[src/rtl/fsbm_search_if.sv]
// Handshake and memory-address bundle between the full-search sequencer and its
// datapath/consumer; the sequencer uses the slave modport.
interface fsbm_search_if #(
  parameter int SAD_W = 12,
  parameter int CA_W  = 4,
  parameter int RA_W  = 6
);
  logic             start;
  logic             busy;
  logic             rd_en;
  logic [CA_W-1:0]  cur_addr;
  logic [RA_W-1:0]  ref_addr;
  logic             sad_clr;
  logic [SAD_W-1:0] sad_in;
  logic             out_valid;
  logic             out_ready;
  logic [SAD_W-1:0] out_mad;
  logic [7:0]       out_mv;

  modport master (
    output start, sad_in, out_ready,
    input  busy, rd_en, cur_addr, ref_addr, sad_clr, out_valid, out_mad, out_mv
  );

  modport slave (
    input  start, sad_in, out_ready,
    output busy, rd_en, cur_addr, ref_addr, sad_clr, out_valid, out_mad, out_mv
  );
endinterface

[src/rtl/fsbm_search_ctrl.sv]
// Full-search block-matching sequencer: walks every candidate displacement,
// issues pixel reads, tracks the minimum SAD and hands back the best vector.
//
// state | meaning
// IDLE  | waiting for start
// ISSUE | BLK_N*BLK_N pixel reads for the current candidate, col inner
// WAIT  | PIPE_LAT cycles for the datapath to finish the SAD
// CMP   | sample sad_in, update minimum, pick next candidate
// DONE  | result presented until out_ready
module fsbm_search_ctrl #(
  parameter int BLK_N    = 4,
  parameter int SR       = 4,
  parameter int SAD_W    = 12,
  parameter int PIPE_LAT = 2,
  parameter int CA_W     = 4,
  parameter int RA_W     = 6
) (
  input  logic          clk,
  input  logic          rst_n,
  fsbm_search_if.slave  bus
);

  localparam int REF_W = BLK_N + SR - 1;
  localparam int PW    = (BLK_N > 1) ? $clog2(BLK_N) : 1;
  localparam int WW    = (PIPE_LAT > 1) ? $clog2(PIPE_LAT) : 1;

  localparam logic [2:0] S_IDLE  = 3'd0;
  localparam logic [2:0] S_ISSUE = 3'd1;
  localparam logic [2:0] S_WAIT  = 3'd2;
  localparam logic [2:0] S_CMP   = 3'd3;
  localparam logic [2:0] S_DONE  = 3'd4;

  localparam logic [PW-1:0] PIX_LAST  = PW'(BLK_N - 1);
  localparam logic [3:0]    POS_LAST  = 4'(SR - 1);
  localparam logic [WW-1:0] WAIT_LOAD = WW'(PIPE_LAT - 1);

  logic [2:0]       r_state;
  logic [PW-1:0]    r_row;
  logic [PW-1:0]    r_col;
  logic [3:0]       r_dx;
  logic [3:0]       r_dy;
  logic [WW-1:0]    r_wait;
  logic [SAD_W-1:0] r_mad;
  logic [7:0]       r_mv;

  logic w_issue;
  logic w_first_cand;
  logic w_take;

  assign w_issue      = (r_state == S_ISSUE);
  assign w_first_cand = (r_dx == 4'd0) && (r_dy == 4'd0);
  assign w_take       = w_first_cand || (bus.sad_in < r_mad);

  // Addresses are forced to zero outside ISSUE so idle buses stay quiet.
  assign bus.rd_en     = w_issue;
  assign bus.cur_addr  = w_issue ? CA_W'(32'(r_row) * 32'(BLK_N) + 32'(r_col)) : '0;
  assign bus.ref_addr  = w_issue ? RA_W'((32'(r_dy) + 32'(r_row)) * 32'(REF_W)
                                         + 32'(r_dx) + 32'(r_col)) : '0;
  assign bus.sad_clr   = w_issue && (r_row == '0) && (r_col == '0);
  assign bus.busy      = (r_state != S_IDLE);
  assign bus.out_valid = (r_state == S_DONE);
  assign bus.out_mad   = r_mad;
  assign bus.out_mv    = r_mv;

  always_ff @(posedge clk or negedge rst_n) begin
    if (!rst_n) begin
      r_state <= S_IDLE;
      r_row   <= '0;
      r_col   <= '0;
      r_dx    <= '0;
      r_dy    <= '0;
      r_wait  <= '0;
      r_mad   <= '0;
      r_mv    <= '0;
    end else begin
      case (r_state)
        S_IDLE: begin
          if (bus.start) begin
            r_state <= S_ISSUE;
            r_row   <= '0;
            r_col   <= '0;
            r_dx    <= '0;
            r_dy    <= '0;
          end
        end
        S_ISSUE: begin
          if (r_col == PIX_LAST) begin
            r_col <= '0;
            if (r_row == PIX_LAST) begin
              r_row   <= '0;
              r_wait  <= WAIT_LOAD;
              r_state <= S_WAIT;
            end else begin
              r_row <= r_row + 1'b1;
            end
          end else begin
            r_col <= r_col + 1'b1;
          end
        end
        S_WAIT: begin
          if (r_wait == '0) r_state <= S_CMP;
          else              r_wait  <= r_wait - 1'b1;
        end
        S_CMP: begin
          // strict less-than keeps the earlier candidate on ties
          if (w_take) begin
            r_mad <= bus.sad_in;
            r_mv  <= {r_dy, r_dx};
          end
          if (r_dx == POS_LAST) begin
            r_dx <= '0;
            if (r_dy == POS_LAST) begin
              r_dy    <= '0;
              r_state <= S_DONE;
            end else begin
              r_dy    <= r_dy + 1'b1;
              r_state <= S_ISSUE;
            end
          end else begin
            r_dx    <= r_dx + 1'b1;
            r_state <= S_ISSUE;
          end
        end
        S_DONE: begin
          if (bus.out_ready) r_state <= S_IDLE;
        end
        default: r_state <= S_IDLE;
      endcase
    end
  end

endmodule

[src/flat_wrapper.sv]
// flat-port wrapper written by rule: the top's interface ports become plain ports
module fsbm_search_ctrl_flat 
#(
  parameter int BLK_N    = 4,
  parameter int SR       = 4,
  parameter int SAD_W    = 12,
  parameter int PIPE_LAT = 2,
  parameter int CA_W     = 4,
  parameter int RA_W     = 6
)
  (clk, rst_n, bus_start, bus_sad_in, bus_out_ready, bus_busy, bus_rd_en, bus_cur_addr, bus_ref_addr, bus_sad_clr, bus_out_valid, bus_out_mad, bus_out_mv);
  fsbm_search_if #(.SAD_W(SAD_W), .CA_W(CA_W), .RA_W(RA_W)) bus_i ();
  input  logic clk;
  input  logic rst_n;
  input wire logic [$bits(bus_i.start)-1:0] bus_start;
  input wire logic [$bits(bus_i.sad_in)-1:0] bus_sad_in;
  input wire logic [$bits(bus_i.out_ready)-1:0] bus_out_ready;
  output wire logic [$bits(bus_i.busy)-1:0] bus_busy;
  output wire logic [$bits(bus_i.rd_en)-1:0] bus_rd_en;
  output wire logic [$bits(bus_i.cur_addr)-1:0] bus_cur_addr;
  output wire logic [$bits(bus_i.ref_addr)-1:0] bus_ref_addr;
  output wire logic [$bits(bus_i.sad_clr)-1:0] bus_sad_clr;
  output wire logic [$bits(bus_i.out_valid)-1:0] bus_out_valid;
  output wire logic [$bits(bus_i.out_mad)-1:0] bus_out_mad;
  output wire logic [$bits(bus_i.out_mv)-1:0] bus_out_mv;
  assign bus_i.start = bus_start;
  assign bus_i.sad_in = bus_sad_in;
  assign bus_i.out_ready = bus_out_ready;
  assign bus_busy = bus_i.busy;
  assign bus_rd_en = bus_i.rd_en;
  assign bus_cur_addr = bus_i.cur_addr;
  assign bus_ref_addr = bus_i.ref_addr;
  assign bus_sad_clr = bus_i.sad_clr;
  assign bus_out_valid = bus_i.out_valid;
  assign bus_out_mad = bus_i.out_mad;
  assign bus_out_mv = bus_i.out_mv;
  fsbm_search_ctrl #(.BLK_N(BLK_N), .SR(SR), .SAD_W(SAD_W), .PIPE_LAT(PIPE_LAT), .CA_W(CA_W), .RA_W(RA_W)) u_core (.clk(clk), .rst_n(rst_n), .bus(bus_i));
endmodule
[config.mk]
export PLATFORM = asap7
export DESIGN_NAME = fsbm_search_ctrl_flat
export DESIGN_NICKNAME = d
export VERILOG_FILES = /design/src/rtl/fsbm_search_if.sv /design/src/rtl/fsbm_search_ctrl.sv /design/src/flat_wrapper.sv
export SDC_FILE = /design/constraint.sdc
export NUM_CORES = 1
export LEC_CHECK = 0
export ABC_AREA = 0
export BUFFER_PORTS_ARGS = -buffer_cell BUFx2_ASAP7_75t_R
export CAP_MARGIN = 40
export CORE_UTILIZATION = 50
export CORNER = BC
export DETAILED_ROUTE_END_ITERATION = 7
export MAX_ROUTING_LAYER = M5
export PLACE_DENSITY = 0.73
export SYNTH_ARGS = -nofsm -noshare
export SYNTH_HDL_FRONTEND = slang
export SYNTH_SLANG_ARGS = --single-unit
[constraint.sdc]
# times in ps, capacitances in fF
create_clock -name clk -period 393 [get_ports clk]
set_input_delay 0 -clock clk [delete_from_list [all_inputs] [get_ports clk]]
set_output_delay 0 -clock clk [all_outputs]
set_load 2 [all_outputs]
[asap7_excerpts/config.mk]
# Some lines of asap7/config.mk
# A value set with ?= is a default, which the design's own settings replace.
export DONT_USE_CELLS          = *x1p*_ASAP7* *xp*_ASAP7*
export DONT_USE_CELLS          += SDF* ICG*
export IO_PLACER_H             ?= M4
export IO_PLACER_V             ?= M5
export MIN_ROUTING_LAYER       ?= M2
export MIN_CLK_ROUTING_LAYER   ?= M4
export MAX_ROUTING_LAYER       ?= M7
[asap7_excerpts/tech.lef]
# Some lines of asap7/lef/asap7_tech_1x_201209.lef
LAYER M1
  TYPE ROUTING ;
  DIRECTION VERTICAL ;
  PITCH 0.036 ;
  WIDTH 0.018 ;
END M1
LAYER M2
  TYPE ROUTING ;
  DIRECTION HORIZONTAL ;
  WIDTH 0.018 ;
  PITCH 0.045 0.036 ;
END M2
LAYER M3
  TYPE ROUTING ;
  DIRECTION VERTICAL ;
  PITCH 0.036 ;
  WIDTH 0.018 ;
END M3
LAYER M4
  TYPE ROUTING ;
  DIRECTION HORIZONTAL ;
  PITCH 0.048 ;
  WIDTH 0.024 ;
END M4
LAYER M5
  TYPE ROUTING ;
  DIRECTION VERTICAL ;
  PITCH 0.048 ;
  WIDTH 0.024 ;
END M5
LAYER M6
  TYPE ROUTING ;
  DIRECTION HORIZONTAL ;
  PITCH 0.064 ;
  WIDTH 0.032 ;
END M6
LAYER M7
  TYPE ROUTING ;
  DIRECTION VERTICAL ;
  PITCH 0.064 ;
  WIDTH 0.032 ;
  TYPE ROUTING ;
  DIRECTION VERTICAL ;
END M7
# Some lines of asap7/lef/asap7sc7p5t_28_R_1x_220121a.lef
SITE asap7sc7p5t
  CLASS CORE ;
  SIZE 0.054 BY 0.270 ;
END asap7sc7p5t
[asap7_excerpts/setRC.tcl]
# Some lines of asap7/setRC.tcl
# Resistance in kohm and capacitance in fF, per um of wire. Final timing uses extracted values instead.
set_layer_rc -layer M2 -resistance 4.62311E-02 -capacitance 1.84542E-01
set_layer_rc -layer M3 -resistance 3.63251E-02 -capacitance 1.53955E-01
set_layer_rc -layer M4 -resistance 2.03083E-02 -capacitance 1.89434E-01
set_layer_rc -layer M5 -resistance 1.93005E-02 -capacitance 1.71593E-01
set_layer_rc -layer M6 -resistance 1.18619E-02 -capacitance 1.76146E-01
set_layer_rc -layer M7 -resistance 1.25311E-02 -capacitance 1.47030E-01
set_wire_rc -signal -resistance 3.23151E-02 -capacitance 1.73323E-01
set_wire_rc -clock -resistance 5.13971E-02 -capacitance 1.44549E-01
[asap7_excerpts/cells.lib]
/* An excerpt, not the whole library; the values are those that the flow read. It holds, for a
   selection of cell families, the type with the most instances after synthesis of the first run.
   Some cells of the worst setup path after synthesis of the first run are included. Delay tables
   are given for some arcs of that path. Where several tables fit an arc's edges, the slowest sets
   its delay; tables that set no delay on this path are left out. Further tables are examples, with
   their first few index points only. Units and nominal conditions, the same in each file, are given
   once. Everything else is left out. */
/* asap7/lib/NLDM/asap7sc7p5t_INVBUF_RVT_FF_nldm_220122.lib.gz */
library (asap7sc7p5t_INVBUF_RVT_FF_nldm_211120) {
  delay_model : table_lookup;
  capacitive_load_unit (1,ff);
  leakage_power_unit : "1pW";
  time_unit : "1ps";
  voltage_unit : "1V";
  nom_temperature : 0;
  nom_voltage : 0.77;
  operating_conditions (PVT_0P77V_0C) {
    process : 1;
    temperature : 0;
    voltage : 0.77;
  }
  cell (INVx1_ASAP7_75t_R) {
    area : 0.04374;
    leakage_power () {
      value : 32.6162;
    }
    pin (Y) {
      direction : output;
      function : "!A";
      max_capacitance : 46.08;
    }
    pin (A) {
      direction : input;
      capacitance : 0.683716;
    }
  }
}
/* asap7/lib/NLDM/asap7sc7p5t_SIMPLE_RVT_FF_nldm_211120.lib.gz */
library (asap7sc7p5t_SIMPLE_RVT_FF_nldm_250407) {
  lu_table_template (delay_template_7x7) {
    variable_1 : input_net_transition;
    variable_2 : total_output_net_capacitance;
  }
  power_lut_template (power_template_7x7) {
    variable_1 : input_transition_time;
    variable_2 : total_output_net_capacitance;
  }
  cell (AND2x2_ASAP7_75t_R) {
    area : 0.08748;
    pin (Y) {
      direction : output;
      function : "(A * B)";
      max_capacitance : 92.16;
      timing () {
        related_pin : "B";
        timing_sense : positive_unate;
        timing_type : combinational;
        cell_rise (delay_template_7x7) {
          index_1 ("5, 10, 20, 40, 80, 160, 320");
          index_2 ("1.44, 2.88, 5.76, 11.52, 23.04, 46.08, 92.16");
          values ( \
            "14.5526, 17.064, 21.3821, 29.3052, 44.6323, 75.0805, 135.871", \
            "16.0074, 18.5079, 22.8394, 30.7643, 46.0984, 76.553, 137.348", \
            "18.674, 21.1732, 25.5252, 33.439, 48.7714, 79.2408, 140.036", \
            "22.2, 24.7497, 29.1523, 37.1895, 52.5519, 83.0027, 143.811", \
            "26.787, 29.3834, 33.8191, 41.8233, 57.2419, 87.7866, 148.593", \
            "32.2677, 35.0826, 39.6322, 47.6557, 62.9111, 93.4601, 154.605", \
            "38.3376, 41.5458, 46.4652, 54.6509, 69.957, 100.328, 161.188" \
          );
        }
      }
    }
    pin (A) {
      direction : input;
      capacitance : 0.565527;
    }
    pin (B) {
      direction : input;
      capacitance : 0.577011;
    }
  }
  cell (FAx1_ASAP7_75t_R) {
    area : 0.20412;
    pin (CON) {
      direction : output;
      function : "(!A * !B) + (!A * !CI) + (!B * !CI)";
      max_capacitance : 46.08;
      timing () {
        related_pin : "B";
        timing_sense : negative_unate;
        timing_type : combinational;
        when : "(!A * CI)";
        cell_rise (delay_template_7x7) {
          index_1 ("5, 10, 20, 40, 80, 160, 320");
          index_2 ("0.72, 1.44, 2.88, 5.76, 11.52, 23.04, 46.08");
          values ( \
            "14.9759, 18.8182, 26.2972, 41.0202, 70.279, 128.663, 245.347", \
            "16.3148, 20.2073, 27.7432, 42.5337, 71.8352, 130.242, 246.927", \
            "19.2649, 23.1567, 30.7468, 45.6211, 74.9843, 133.427, 250.156", \
            "24.4961, 29.095, 36.9912, 51.918, 81.3386, 139.82, 256.619", \
            "31.6941, 37.6216, 47.7828, 64.6741, 94.174, 152.795, 269.568", \
            "41.9526, 49.5705, 62.6041, 84.5851, 119.745, 178.89, 295.66", \
            "57.4258, 66.7997, 83.5005, 111.883, 157.553, 229.452, 348.176" \
          );
        }
      }
    }
    pin (SN) {
      direction : output;
      function : "(A * B * !CI) + (A * !B * CI) + (!A * B * CI) + (!A * !B * !CI)";
      max_capacitance : 46.08;
    }
    pin (A) {
      direction : input;
      capacitance : 2.04328;
    }
    pin (B) {
      direction : input;
      capacitance : 2.24198;
    }
    pin (CI) {
      direction : input;
      capacitance : 1.65129;
    }
  }
  cell (NAND2x1_ASAP7_75t_R) {
    area : 0.08748;
    cell_leakage_power : 73.0228;
    leakage_power () {
      value : 73.0228;
    }
    pin (Y) {
      direction : output;
      function : "(!A) + (!B)";
      max_capacitance : 46.08;
      internal_power () {
        related_pin : "B";
        rise_power (power_template_7x7) {
          index_1 ("5, 10, 20");
          index_2 ("0.72, 1.44, 2.88");
          values ( \
            "0.258992, 0.283162, 0.305277", \
            "0.236216, 0.257186, 0.281577", \
            "0.228164, 0.240709, 0.257539" \
          );
        }
      }
    }
    pin (A) {
      direction : input;
      capacitance : 1.07898;
    }
    pin (B) {
      direction : input;
      capacitance : 1.08055;
    }
  }
  cell (OR3x1_ASAP7_75t_R) {
    area : 0.08748;
    cell_leakage_power : 72.8067;
    leakage_power () {
      value : 72.8067;
    }
    pin (Y) {
      direction : output;
      function : "(A) + (B) + (C)";
      max_capacitance : 46.08;
    }
    pin (A) {
      direction : input;
      capacitance : 0.653695;
    }
    pin (B) {
      direction : input;
      capacitance : 0.613187;
    }
    pin (C) {
      direction : input;
      capacitance : 0.646268;
    }
  }
}
/* asap7/lib/NLDM/asap7sc7p5t_SEQ_RVT_FF_nldm_220123.lib */
library (asap7sc7p5t_SEQ_RVT_FF_nldm_220123) {
  power_lut_template (passive_power_template_7x1) {
    variable_1 : input_transition_time;
  }
  cell (DFFASRHQNx1_ASAP7_75t_R) {
    area : 0.37908;
    leakage_power () {
      value : 190.671;
    }
    pin (QN) {
      direction : output;
      function : "IQN";
      max_capacitance : 46.08;
    }
    pin (CLK) {
      direction : input;
      capacitance : 0.503152;
      internal_power () {
        when : "(!D * !RESETN * !SETN * !QN)";
        rise_power (passive_power_template_7x1) {
          index_1 ("5, 10, 20");
          values ( \
            "0.3345, 0.32966, 0.324972" \
          );
        }
      }
    }
    pin (D) {
      direction : input;
      capacitance : 0.623429;
    }
    pin (RESETN) {
      direction : input;
      capacitance : 0.802909;
    }
    pin (SETN) {
      direction : input;
      capacitance : 1.16446;
    }
    ff (IQN,IQNN) {
      clear : "!SETN";
      clocked_on : "CLK";
      next_state : "!D";
      preset : "!RESETN";
    }
  }
}
Cells and area after synthesis of the first run, for the excerpt's cell types
cells by type
  cell              number  total area (µm²)
  INVx1             40      1.750
  DFFASRHQNx1       36      13.647
  NAND2x1           36      3.149
  OR3x1             26      2.274
  AND2x2            18      1.575
  FAx1              7       1.429
  other types (35)  173     19.012
  all cells         336     42.836

Slew, load and delay along the worst setup path after synthesis of the first run
Ideal clock, no wire load.

start of the path
  path type = reg2out
  launch clock arrival = 0.0 ps

arcs
  cell         arc        edges         input slew (ps)  load (fF)  cell delay (ps)  output arrival (ps)
  DFFASRHQNx1  CLK to QN  rise to fall  0.0              1.33       38.3             38.3
  BUFx6f       A to Y     fall to fall  18.3             8.58       18.9             57.2
  OR2x2        B to Y     fall to fall  11.0             2.04       19.0             76.2
  FAx1         A to CON   fall to rise  9.5              1.33       18.5             94.7
  BUFx6f       A to Y     rise to rise  37.0             6.83       20.5             115.3
  AND2x2       B to Y     rise to rise  11.1             1.01       15.6             130.8
  XNOR2x2      B to Y     rise to fall  7.5              1.65       25.5             156.4
  FAx1         CI to CON  fall to rise  9.3              2.98       26.7             183.1
  FAx1         CON to SN  rise to fall  50.5             2.04       22.0             205.1
  FAx1         A to SN    fall to fall  38.9             3.39       68.5             273.6
  FAx1         B to CON   fall to rise  57.4             1.08       30.2             303.7
  XNOR2x2      A to Y     rise to fall  38.3             0.92       30.3             334.0
  XNOR2x2      B to Y     fall to rise  7.9              0.58       19.8             353.8
  AND2x2       B to Y     rise to rise  6.5              2.00       16.0             369.7

at the end point
  data arrival time = 369.7 ps
  data required time = 393.0 ps
  setup slack = 23.3 ps

==> impl_summary.md, run 1 <==
Cells and area
The count of nets after finishing is between 400 and 500. The layout-stage area growth over the synthesis result is 20.59%. The fraction of layout instances using a drive strength above 1 is between 40% and 50%. The antenna diode count is 0. The post-layout instance count excluding filler cells is 508. The area of combinational cells with multiple inputs is ~25 um^2. The layout filler cell count is 480. Registers take about 14 um^2. The most frequent standard cell in the layout excluding fill and tap cells is BUFx2_ASAP7_75t_R. The post-layout instance area is roughly 52 um^2. Leaving out fill and tap cells, the most frequent cells in the layout are BUFx2_ASAP7_75t_R, INVx1_ASAP7_75t_R, NAND2x1_ASAP7_75t_R, DFFASRHQNx1_ASAP7_75t_R, TIEHIx1_ASAP7_75t_R. Cells fill ~63% of the core in the end.

STA
The count of pins over their slew limit came to 0. The max-slew headroom at the worst pin is around 63%. The final worst setup slack is -4.043 ps.

Setup repair after global routing could not meet its margin everywhere. The number of hold violations in the final report is 3. The final setup violation count is 1. In the finished design, the share of the clock period the worst path needs comes to 101.0%. The slew at the pin closest to its max-slew limit is 118.6 ps. The maximum achievable frequency is 2519 MHz. On the final layout, the worst hold slack is -0.9388 ps. The clock arrives with 3.603 ps of skew. The routed design could run at a clock period as short as 397.0 ps.

Route
In the routed design, unresolved DRC markers number 0. After detailed routing, the number of vias per cell comes to ~6.4. The detailed-router iteration count before antenna repair is 3. For this block, the routed nets add up to between 800 and 900 um of wire. In this run the remaining antenna-violating nets after routing total 0.

The first routing iteration left 62 violations. Dividing the detail-routed wire length by the instance count gives 1.614 um. Summing over every cut layer, the via total after detailed routing is between 3,000 and 4,000.

Placement
The post-detailed-placement cell area is 48.74 um^2. The routability congestion estimate is about 0.56. Summed over all nets, the half-perimeter wirelength after detailed placement is approximately 600 um. The count of buffers from port buffering is around 50.

The worst setup timing slack at the placement stage is 6.648 ps. The number of cells in the design after placement is around 470.

Yosys
The share of synthesized flip-flops with an asynchronous set or reset is between 90% and 100%. The cell area after synthesis is between 40 and 50 um^2. The mean area per synthesized cell is 0.1275 um^2. Synthesis produced a netlist whose cell count is ~340. The sequential area share after synthesis is 31.86%.

Synthesis instantiated 41 different standard cells from the library. The number of synthesized register bits is 36. Among all flip-flop cells after synthesis, the most frequent one is DFFASRHQNx1_ASAP7_75t_R. For this run, the number of Yosys warnings is 1.

Floorplan
The floorplan die height is approximately 11 um. The starting density of the core is between 50% and 60%. In this run the count of I/O pins placed on the die edge is 50.

The core region area is just over 80 um^2. The x dimension of the die is between 10 and 15 um. The floorplan step defined a die boundary enclosing about 130 um^2. The floorplan has 33 rows.

Clock tree
TritonCTS created 5 clock buffers. The TritonCTS clock tree is built. The number of buffers on the longest clock path is 2. The clock sink count is 36.

The post-CTS clock slew at the launch and capture registers of the worst setup and hold paths is between 20 and 30 ps. The cell sitting at the root of the clock tree is a BUFx2_ASAP7_75t_R. The clock reaches the later pin of the worst-skew pair after roughly 39 ps. The H-tree was split into 2 levels.

Global route
Entering global routing, the biggest net connects 37 pins. Global routing consumed, over all layers together, approximately a tenth of the routing resources. Summed over all layers, the global routing overflow is 0. The global-route wire length before repair is ~1400 um. The via count of the first global-routing pass is roughly 3,100.

Pwr
The total power density per cell area is approximately 24,000 nW/um^2. Summed over all cells, the static leakage comes to 30.60 nW. The total power after layout is approximately 1.3 mW. The highest ir drop seen on vdd is between 6 and 7 mV.

Setup path
STA puts the critical path data required time at about 390 ps. Among the stages of the critical path, the cell type that occurs most often is FAx1_ASAP7_75t_R. Traced cell by cell, the critical path runs through OR2x2, FAx1, BUFx3, XNOR2x1, INVx4, FAx1, FAx1, BUFx3, FAx1, XNOR2x2, XNOR2x2, AND2x2, BUFx3. Among cell families on the critical path, the largest total delay comes from adder cells.

STA classifies the critical path startpoint as a flip-flop. The number of buffer and inverter instances along the worst setup path is 4. The maximum fanout encountered on the critical timing path is 4.

The worst-path cell with the longest stage delay is FAx1_ASAP7_75t_R. The type of destination of the critical path is an output port. The critical setup path kind is flip-flop to output port. STA puts the critical path data arrival time at 397 ps.

The worst stage delay on the critical path is between 50 and 60 ps.

Job
The count of max-cap constraint violations is 0.

Hold path
The path class of the tightest hold or removal check is input pin to async pin.

Outcome
The final reports fail on hold timing, setup timing. The run finished, with violations left.
## synthesized netlist by cell type (7+ instances only)
cell	n	share of area (%)
BUFx2_ASAP7_75t_R	17	2.9
FAx1_ASAP7_75t_R	7	3.3
XNOR2x2_ASAP7_75t_R	9	3.4
OR3x1_ASAP7_75t_R	26	5.3
OA21x2_ASAP7_75t_R	11	2.6
AND3x1_ASAP7_75t_R	16	3.3
INVx1_ASAP7_75t_R	40	4.1
AO21x1_ASAP7_75t_R	9	1.8
NOR2x1_ASAP7_75t_R	8	1.6
NAND2x1_ASAP7_75t_R	36	7.4
AND2x2_ASAP7_75t_R	18	3.7
OA211x2_ASAP7_75t_R	20	5.4
DFFASRHQNx1_ASAP7_75t_R	36	32
OR2x2_ASAP7_75t_R	23	4.7
## worst register-to-register path, stage by stage, from the launching register on
cell	delay, ps
DFFASRHQNx1_ASAP7_75t_R	54
XOR2x2_ASAP7_75t_R	28
AND5x1_ASAP7_75t_R	30
OA211x2_ASAP7_75t_R	21
OAI22x1_ASAP7_75t_R	9
BUFx3_ASAP7_75t_R	28
NOR2x1_ASAP7_75t_R	54
OA211x2_ASAP7_75t_R	36
## through the flow
stage	TNS (ps)	hold WS [ps]
6_report	-4.043	-0.9388
5_1_grt	-32.84	0.6190
3_3_place_gp	0	20.42
2_1_floorplan	0	-16.90
4_1_cts	-14.78	1.820
3_5_place_dp	0	21.27
## worst paths after layout
| path | startpoint | endpoint | slack, ps | cells past startpoint |
|---|---|---|---|---|
| worst max-delay path | u_core.r_row[0]$_DFFE_PN0P_ | bus_ref_addr[4] | -4 | 13 |
| worst min-delay path | rst_n | u_core.r_col[0]$_DFFE_PN0P_ | -0.9 | 3 |
| worst max register to register | u_core.bus.out_mad[2]$_DFFE_PN0P_ | u_core.bus.out_mad[6]$_DFFE_PN0P_ | 120 | 7 |
| worst min register to register | u_core.r_wait$_DFFE_PN0P_ | u_core.r_wait$_DFFE_PN0P_ | 53 | 2 |
| max in group asynchronous | rst_n | u_core.bus.out_mv[3]$_DFFE_PN0P_ | 367 | 3 |
| min in group clk | bus_start | u_core.r_dy[3]$_DFFE_PN0P_ | 4 | 4 |
## layout make-up
type / count / area share [%]
Multi-Input combinational cell: 234 / 48.91
Tie cell: 36 / 3.048
Inverter: 43 / 3.810
Sequential cell: 36 / 26.42
Timing Repair Buffer: 85 / 12.56
Clock buffer: 7 / 1.383
Clock inverter: 1 / 0.1411
Tap cell: 66 / 3.726
## flip-flops by register name, summed over array words and instances, names as in the netlist
signal	flops
u_core.r_row	2
u_core.r_dx	4
u_core.r_wait	1
u_core.r_dy	4
u_core.r_col	2
u_core.bus.out_mv	8
u_core.r_state	3
u_core.bus.out_mad	12
## cell families after synthesis
logic type               share of synthesized area [%]
AND/OR/NAND/NOR                                  30.43
buffers and inverters                            9.054
AO/OA/AOI/OAI                                    16.95
flip-flops                                       31.86
XOR/XNOR                                         6.433
adder cells (fa/ha/maj)                          5.174
other                                           0.1021
## power breakdown
part	internal, mW	switching [mW]	leakage [nW]
clock network	0.0414	0.0474	0.571
registers	0.214	0.0760	4.06
logic	0.449	0.426	26.0
## layer usage
metal | wire length, um | track usage (%) | part of all wire, %
M7 | 0 | - | 0
M5 | 27 | 2.849 | 3.3
M3 | 421 | 17.42 | 51
M4 | 63 | 1.485 | 7.7
M6 | 0 | - | 0
M2 | 307 | 17.73 | 37
## timing repair
action,in CTS,in global routing
hold buffers,18,0
hold endpoints to repair,55,0
pin swaps,11,4
setup endpoints to repair,3,2
resized for setup,2,0
setup buffers,7,2
Note: power is estimated with default switching activity, not from simulation.
==> run 2: changes to the inputs <==
Settings changed: CELL_PAD_IN_SITES_DETAIL_PLACEMENT set to 0, CELL_PAD_IN_SITES_GLOBAL_PLACEMENT set to 1, CORE_MARGIN set to 0.5, CORE_UTILIZATION 50 to 46, PLACE_DENSITY 0.73 to unset, PLACE_DENSITY_LB_ADDON set to 0.1, SKIP_LAST_GASP set to 1.
==> impl_summary.md, run 2 (same netlist as run 1, synthesis figures left out) <==
Outcome
The run finished, with violations left. The checks that failed: setup timing.

Setup path
The worst setup path is captured at an output port. The required time at the endpoint of the critical path is about 390 ps. The cell family contributing the most delay on the critical path is adder cells. Among all stages on the critical path, the largest delay is contributed by FAx1_ASAP7_75t_R.

The worst register-to-register path begins at u_core.bus.out_mad[2]$_DFFE_PN0P_. Tracing the worst setup path back leads to its startpoint at u_core.r_row[0]$_DFFE_PN0P_. The maximum fanout encountered on the critical timing path is 4. The worst stage delay on the critical path is ~54 ps. Traced cell by cell, the critical path runs through OR2x2, FAx1, BUFx3, XNOR2x1, INVx4, FAx1, FAx1, BUFx3, FAx1, XNOR2x2, XNOR2x2, AND2x2, BUFx3. STA classifies the critical path startpoint as a flip-flop. The most numerous cell type found on the critical path is FAx1_ASAP7_75t_R.

For the worst setup path, the data arrival time is 397 ps. The setup path with the least slack is of type flip-flop to output port. The number of buffer and inverter instances along the worst setup path is 4.

STA
The maximum achievable frequency is between 2000 and 3000 MHz. The number of hold violations in the final report is 0. The minimum period implied by the final worst setup slack is between 300 and 400 ps.

For the pin with the worst max-slew slack, the measured transition is roughly 120 ps. In the post-route analysis, the smallest setup slack over all paths is -4.397 ps. Setup violations remaining at the end of the flow were counted as 1. The final critical path takes up 101.1% of the cycle.

The count of pins over their slew limit was 0. The tightest hold margin is between 1 and 1.5 ps. In this run the tightest slew margin relative to its limit is between 60% and 70%. The final-layout setup total negative slack is -4.397 ps. The worst clock skew on the final layout is around 4.0 ps.

Setup repair after global routing could not meet its margin everywhere.

Global route
Entering global routing, the biggest net connects 37 pins. The via count of the first global-routing pass is approximately 3,000. The first global-routing pass estimated around 1400 um of wire. After global routing the overflow that remains totals 0. Across every metal layer, demand over resource in global routing totals roughly an eighth.

Floorplan
Once the floorplan was initialized, standard cells occupied about 47% of the core. The x dimension of the die is 10.65 um. The area enclosed by the die boundary is roughly 110 um^2. The cell row count is 35. 50 I/O pins were placed. The region available for standard cell placement spans around 90 um^2. The floorplan die height is between 10 and 15 um.

Pwr
For this design the static power due to leakage is between 30 and 40 nW. The highest ir drop seen on vdd is between 7 and 8 mV. The total power density per cell area is about 24,000 nW/um^2.

Cells and area
The finished cells cover 51.61 um^2. The antenna diode count is 0. The number of flip-flops under the largest register name is 12. The most frequent standard cell in the layout excluding fill and tap cells is BUFx2_ASAP7_75t_R. The post-route netlist has between 40% and 50% of its cells at a drive strength greater than 1. The top cell types in the final layout, fill and taps aside, are BUFx2_ASAP7_75t_R, INVx1_ASAP7_75t_R, NAND2x1_ASAP7_75t_R, DFFASRHQNx1_ASAP7_75t_R, TIEHIx1_ASAP7_75t_R. The count of nets after finishing is roughly 460. The layout-stage area growth over the synthesis result is 20.49%.

Clock tree
At the later pin of the worst-skew pair, clock insertion delay measures just under 40 ps. The clock sink count is 36. The number of clock buffers added by TritonCTS is 5. The root buffer cell chosen for the clock tree is BUFx2_ASAP7_75t_R. Counting along the longest clock path gives a buffer depth of 2. The clock tree synthesis step divided the H-tree into 2 levels.

The TritonCTS clock tree is built. After clock tree synthesis, the clock-pin slew on the worst setup and hold paths is between 20 and 25 ps.

Route
The DRC violation count after routing is 0. In the routed layout, each cell is associated on average with a via count of roughly 6.3. The remaining antenna violation count is 0.

Detailed routing inserted a total of ~3,200 vias. The wire length per cell after detailed routing is around 1.6 um. The total wirelength of the detailed-routed design is between 800 and 900 um. The first detailed-routing pass took 4 iterations. After the first detailed-routing iteration, the DRC count stood at between 100 and 150.

Placement
The congestion estimate from routability-driven global placement came to 0.5273. The HPWL after detailed placement is about 590 um. Input and output buffers added on the ports amount to 49.

The post-detailed-placement cell area is between 40 and 50 um^2.

Job
The count of max-cap constraint violations is 0.

Hold path
The type of the tightest min-delay check is input pin to async pin.
-- run 2: cell count changes in the layout (fill, tap and decap cells not counted) --
| cell | change |
|---|---|
| BUFx3_ASAP7_75t_R | -1 |
| INVx3_ASAP7_75t_R | -1 |
-- run 2: cell type report --
cell class | instances | area (um^2)
Fill cell | 541 | 38.71
Clock buffer | 7 | 0.7144
Timing Repair Buffer | 84 | 6.401
Tie cell | 36 | 1.575
Sequential cell | 36 | 13.65
Tap cell | 70 | 2.041
Inverter | 43 | 1.968
Multi-Input combinational cell | 234 | 25.27
-- run 2: metrics by stage --
stage,worst slack (ps),instances,utilization [%],power (mW)
after global placement,18.55,478,54.19,1.151
after detailed placement,13.03,478,54.19,1.155
after global routing,-16.13,510,57.14,1.299
final,-4.397,510,57.14,1.248
after floorplan,23.26,371,-,1.026
after CTS,-9.394,509,57.05,1.253
-- run 2: worst register-to-register path: stages (launching register included) --
cell	delay [ps]
DFFASRHQNx1_ASAP7_75t_R	54
XOR2x2_ASAP7_75t_R	28
AND5x1_ASAP7_75t_R	30
OA211x2_ASAP7_75t_R	21
OAI22x1_ASAP7_75t_R	9
BUFx3_ASAP7_75t_R	25
NOR2x1_ASAP7_75t_R	63
OA211x2_ASAP7_75t_R	37
-- run 2: worst paths after layout --
path                                                      to  slack [ps]  cells after the start
setup reg to reg            u_core.bus.out_mv[5]$_DFFE_PN0P_         114                      7
min in group clk           u_core.bus.out_mad[8]$_DFFE_PN0P_           6                      4
max in group asynchronous   u_core.bus.out_mv[4]$_DFFE_PN0P_         363                      3
hold reg to reg                    u_core.r_wait$_DFFE_PN0P_          53                      2
setup / recovery                             bus_ref_addr[4]          -4                     13
hold / removal                     u_core.r_wait$_DFFE_PN0P_           1                      3
-- run 2: layer usage --
layer / vias up / GRT usage [%] / routed length, um
M1: 1270 / - / -
M2: 1795 / 21.57 / 334
M3: 117 / 19.52 / 429
M4: 24 / 1.373 / 48
M5: 0 / 2.844 / 21
M6: 0 / - / 0
M7: - / - / 0
-- run 2: power by group --
group	internal, mW	switching, mW
Combinational	0.449	0.422
Sequential	0.214	0.0770
Clock	0.0400	0.0456
-- run 2: repair_timing --
action,in CTS,in global routing
pin swaps,11,4
gates cloned,0,0
gates resized for setup,2,0
endpoints found under the hold margin,54,0
setup buffers,6,1
hold buffers,18,0
endpoints found under the setup margin,3,2
==> run 3: changes to the inputs <==
Settings changed: REMOVE_ABC_BUFFERS set to 1.
==> impl_summary.md, run 3 (same netlist as run 1, synthesis figures left out) <==
Pwr
In this run the power spent charging and discharging nets is about 0.55 mW. In this run the static leakage power is ~30 nW. The highest ir drop seen on vdd is 5.968 mV. The clock network burns 6.9% of the power.

The combinational power share is 69.8%. The internal portion of the total power is approximately 0.7 mW. The total power density per cell area is between 20,000 and 25,000 nW/um^2. Registers are responsible for a little under a quarter of the overall power. The switching part of the total power is 43.75%.

Route
The per-cell via count in the routed design is 6.292. The count of nets left with antenna violations once routing finished came out at 0. The DRC violation total after the first TritonRoute iteration is between 50 and 60. The wire length per cell after detailed routing is 1.625 um. Summing over every cut layer, the via total after detailed routing is around 3,200.

After detailed routing, the number of remaining DRC violations is 0. The total wirelength of the detailed-routed design is 822 um. The first detailed-routing pass ran for 3 iterations.

STA
Setup repair after global routing could not meet its margin everywhere. In the finished design, the share of the clock period the worst path needs comes to 100.7%. After layout, the worst setup slack is -2.685 ps. The clock arrives with between 3 and 4 ps of skew.

The minimum period implied by the final worst setup slack is around 400 ps. The slew at the pin closest to its max-slew limit is 130.0 ps. The number of hold violations in the final report came to 0.

The maximum achievable frequency is about 2500 MHz. The max-slew headroom at the worst pin is 59.36%. The final setup violation count is 1. Summed over all failing endpoints, the final setup total negative slack is -2.685 ps. The count of pins over their slew limit is 0.

Setup path
Along the worst path, the maximum fanout reaches 4. The critical path data arrival time is 396 ps. The type of destination of the critical path is an output port. Traced cell by cell, the critical path runs through OR2x2, FAx1, AND2x2, XNOR2x2, FAx1, FAx1, BUFx3, FAx1, XNOR2x2, XNOR2x2, AND2x2, BUFx3. Measured in cells, the most critical reg-to-reg path has a length of 7. The worst stage delay on the critical path is around 51 ps. For the worst setup path, the data required time is 393 ps. The worst setup path is launched from a flip-flop.

The critical path is of the flip-flop to output port type. The worst reg2reg path endpoint is u_core.bus.out_mad[9]$_DFFE_PN0P_. The slack of the worst reg-to-reg path is between 100 and 150 ps. The startpoint of the lowest-slack register-to-register path is u_core.bus.out_mad[2]$_DFFE_PN0P_. The cell type with the highest occurrence count on the critical path is FAx1_ASAP7_75t_R.

Among all stages on the critical path, the largest delay is contributed by FAx1_ASAP7_75t_R.

Clock tree
The clock tree root buffer cell is BUFx2_ASAP7_75t_R. The number of buffers on the longest clock path is 2. The post-CTS clock slew at the launch and capture registers of the worst setup and hold paths is approximately 24 ps. The number of levels the H-tree was split into is 2. The TritonCTS clock tree is built. The clock sink count is 36. In this run, CTS created clock tree buffers numbering 5. The clock reaches the later pin of the worst-skew pair after ~38 ps.

Placement
The worst setup timing slack at the placement stage is between 10 and 15 ps. The HPWL after detailed placement is around 600 um. The routability congestion estimate is roughly 0.56. The post-detailed-placement cell area is approximately 50 um^2. Input and output buffers added on the ports amount to a little under 50.

Floorplan
The core region is ~90 um^2. The floorplan die height is 10.65 um. Once the floorplan was initialized, standard cells occupied a little under half of the core. The area enclosed by the die boundary is between 100 and 150 um^2.

The top-level port count is 50. The cell row count is 35. From left edge to right edge, the die measures roughly 11 um.

Cells and area
The number of antenna diodes in the final layout is 0. Leaving out fill and tap cells, the most frequent cells in the layout are BUFx2_ASAP7_75t_R, INVx1_ASAP7_75t_R, NAND2x1_ASAP7_75t_R, DFFASRHQNx1_ASAP7_75t_R, TIEHIx1_ASAP7_75t_R. The post-layout instance area is roughly 50 um^2. The library cell used most frequently in the layout, excluding fill and tap cells, is BUFx2_ASAP7_75t_R. The area growth from synthesis to layout is 19.67%.

The final layout contains 459 nets. The layout filler cell count is ~540. The fraction of layout instances using a drive strength above 1 is between 40% and 50%. The number of flip-flops under the largest register name is 12.

Job
The tool flagged a number of max-cap violations equal to 0.

Outcome
The final reports fail on setup timing. The run finished, with violations left.

Global route
The via count of the first global-routing pass is slightly above 3,000. Summed over all layers, the global routing overflow is 0. The global-route wire length before repair is 1362 um. The total routing resource utilization after global routing is 12.09%. Entering global routing, the biggest net connects 37 pins.

Hold path
The type of the tightest min-delay check is input pin to async pin.
run 3: cell count changes in the layout (fill, tap and decap cells not counted), sizes merged:
cell | before | now
BUF | 91 | 87
run 3: per-layer routing:
metal	wire (um)	vias to the layer above	GRT usage, %
M4	48	25	1.771
M6	0	0	-
M5	17	0	2.246
M7	0	-	-
M2	326	1765	21.05
M3	429	133	20.02
M1	-	1261	-
run 3: stage by stage:
step           power [mW]  util [%]  hold slack [ps]  cells
4_1_cts             1.255     56.76            3.127    506
3_5_place_dp        1.158     54.19            20.81    478
3_3_place_gp        1.154     54.19            21.16    478
2_1_floorplan      0.9901         -           -16.90    349
6_report            1.249     56.76           0.6544    506
5_1_grt             1.300     56.76            3.021    506
run 3: worst max-delay path by stage:
stage,start,end,slack [ps],cells after the start
after floorplan,u_core.r_dy[0]$_DFFE_PN0P_,bus_ref_addr[4],-12,10
after global placement,u_core.r_dy[0]$_DFFE_PN0P_,bus_ref_addr[4],19,11
after detailed placement,u_core.r_dy[0]$_DFFE_PN0P_,bus_ref_addr[4],14,11
after CTS,u_core.r_dy[0]$_DFFE_PN0P_,bus_ref_addr[4],-13,12
after global routing,u_core.r_dy[0]$_DFFE_PN0P_,bus_ref_addr[4],-18,12
final,u_core.r_row[0]$_DFFE_PN0P_,bus_ref_addr[4],-3,12
run 3: power by group through the flow:
stage / combinational, mW / sequential, mW / clock (mW)
after floorplan: 0.696 / 0.294 / 0
after CTS: 0.878 / 0.291 / 0.0868
after detailed placement: 0.863 / 0.295 / 0
after global placement: 0.860 / 0.294 / 0
final: 0.872 / 0.291 / 0.0861
after global routing: 0.913 / 0.295 / 0.0911
run 3: worst max-delay path, delay by kind of cell, from the launching register on:
family | cells | cell delay (ps)
buffers and inverters | 2 | 34
adder cells (fa/ha/maj) | 4 | 145
flip-flops | 1 | 45
XOR/XNOR | 3 | 77
AND/OR/NAND/NOR | 3 | 55
run 3: final cells by class:
class / count / area, um^2 / area share, %
tie cells: 36 / 1.575 / 3.072
clock buffers: 7 / 0.7144 / 1.394
flip-flops and latches: 36 / 13.65 / 26.62
repair buffers: 80 / 6.051 / 11.80
multi-input cells: 234 / 25.27 / 49.29
well taps: 70 / 2.041 / 3.982
inverters: 43 / 1.968 / 3.840
run 3: repair_timing:
action / CTS / global route
gates resized for setup: 2 / 0
hold buffers: 18 / 0
setup endpoints to repair: 3 / 2
endpoints found under the hold margin: 54 / 0
pin swaps: 11 / 2
setup buffers: 3 / 0
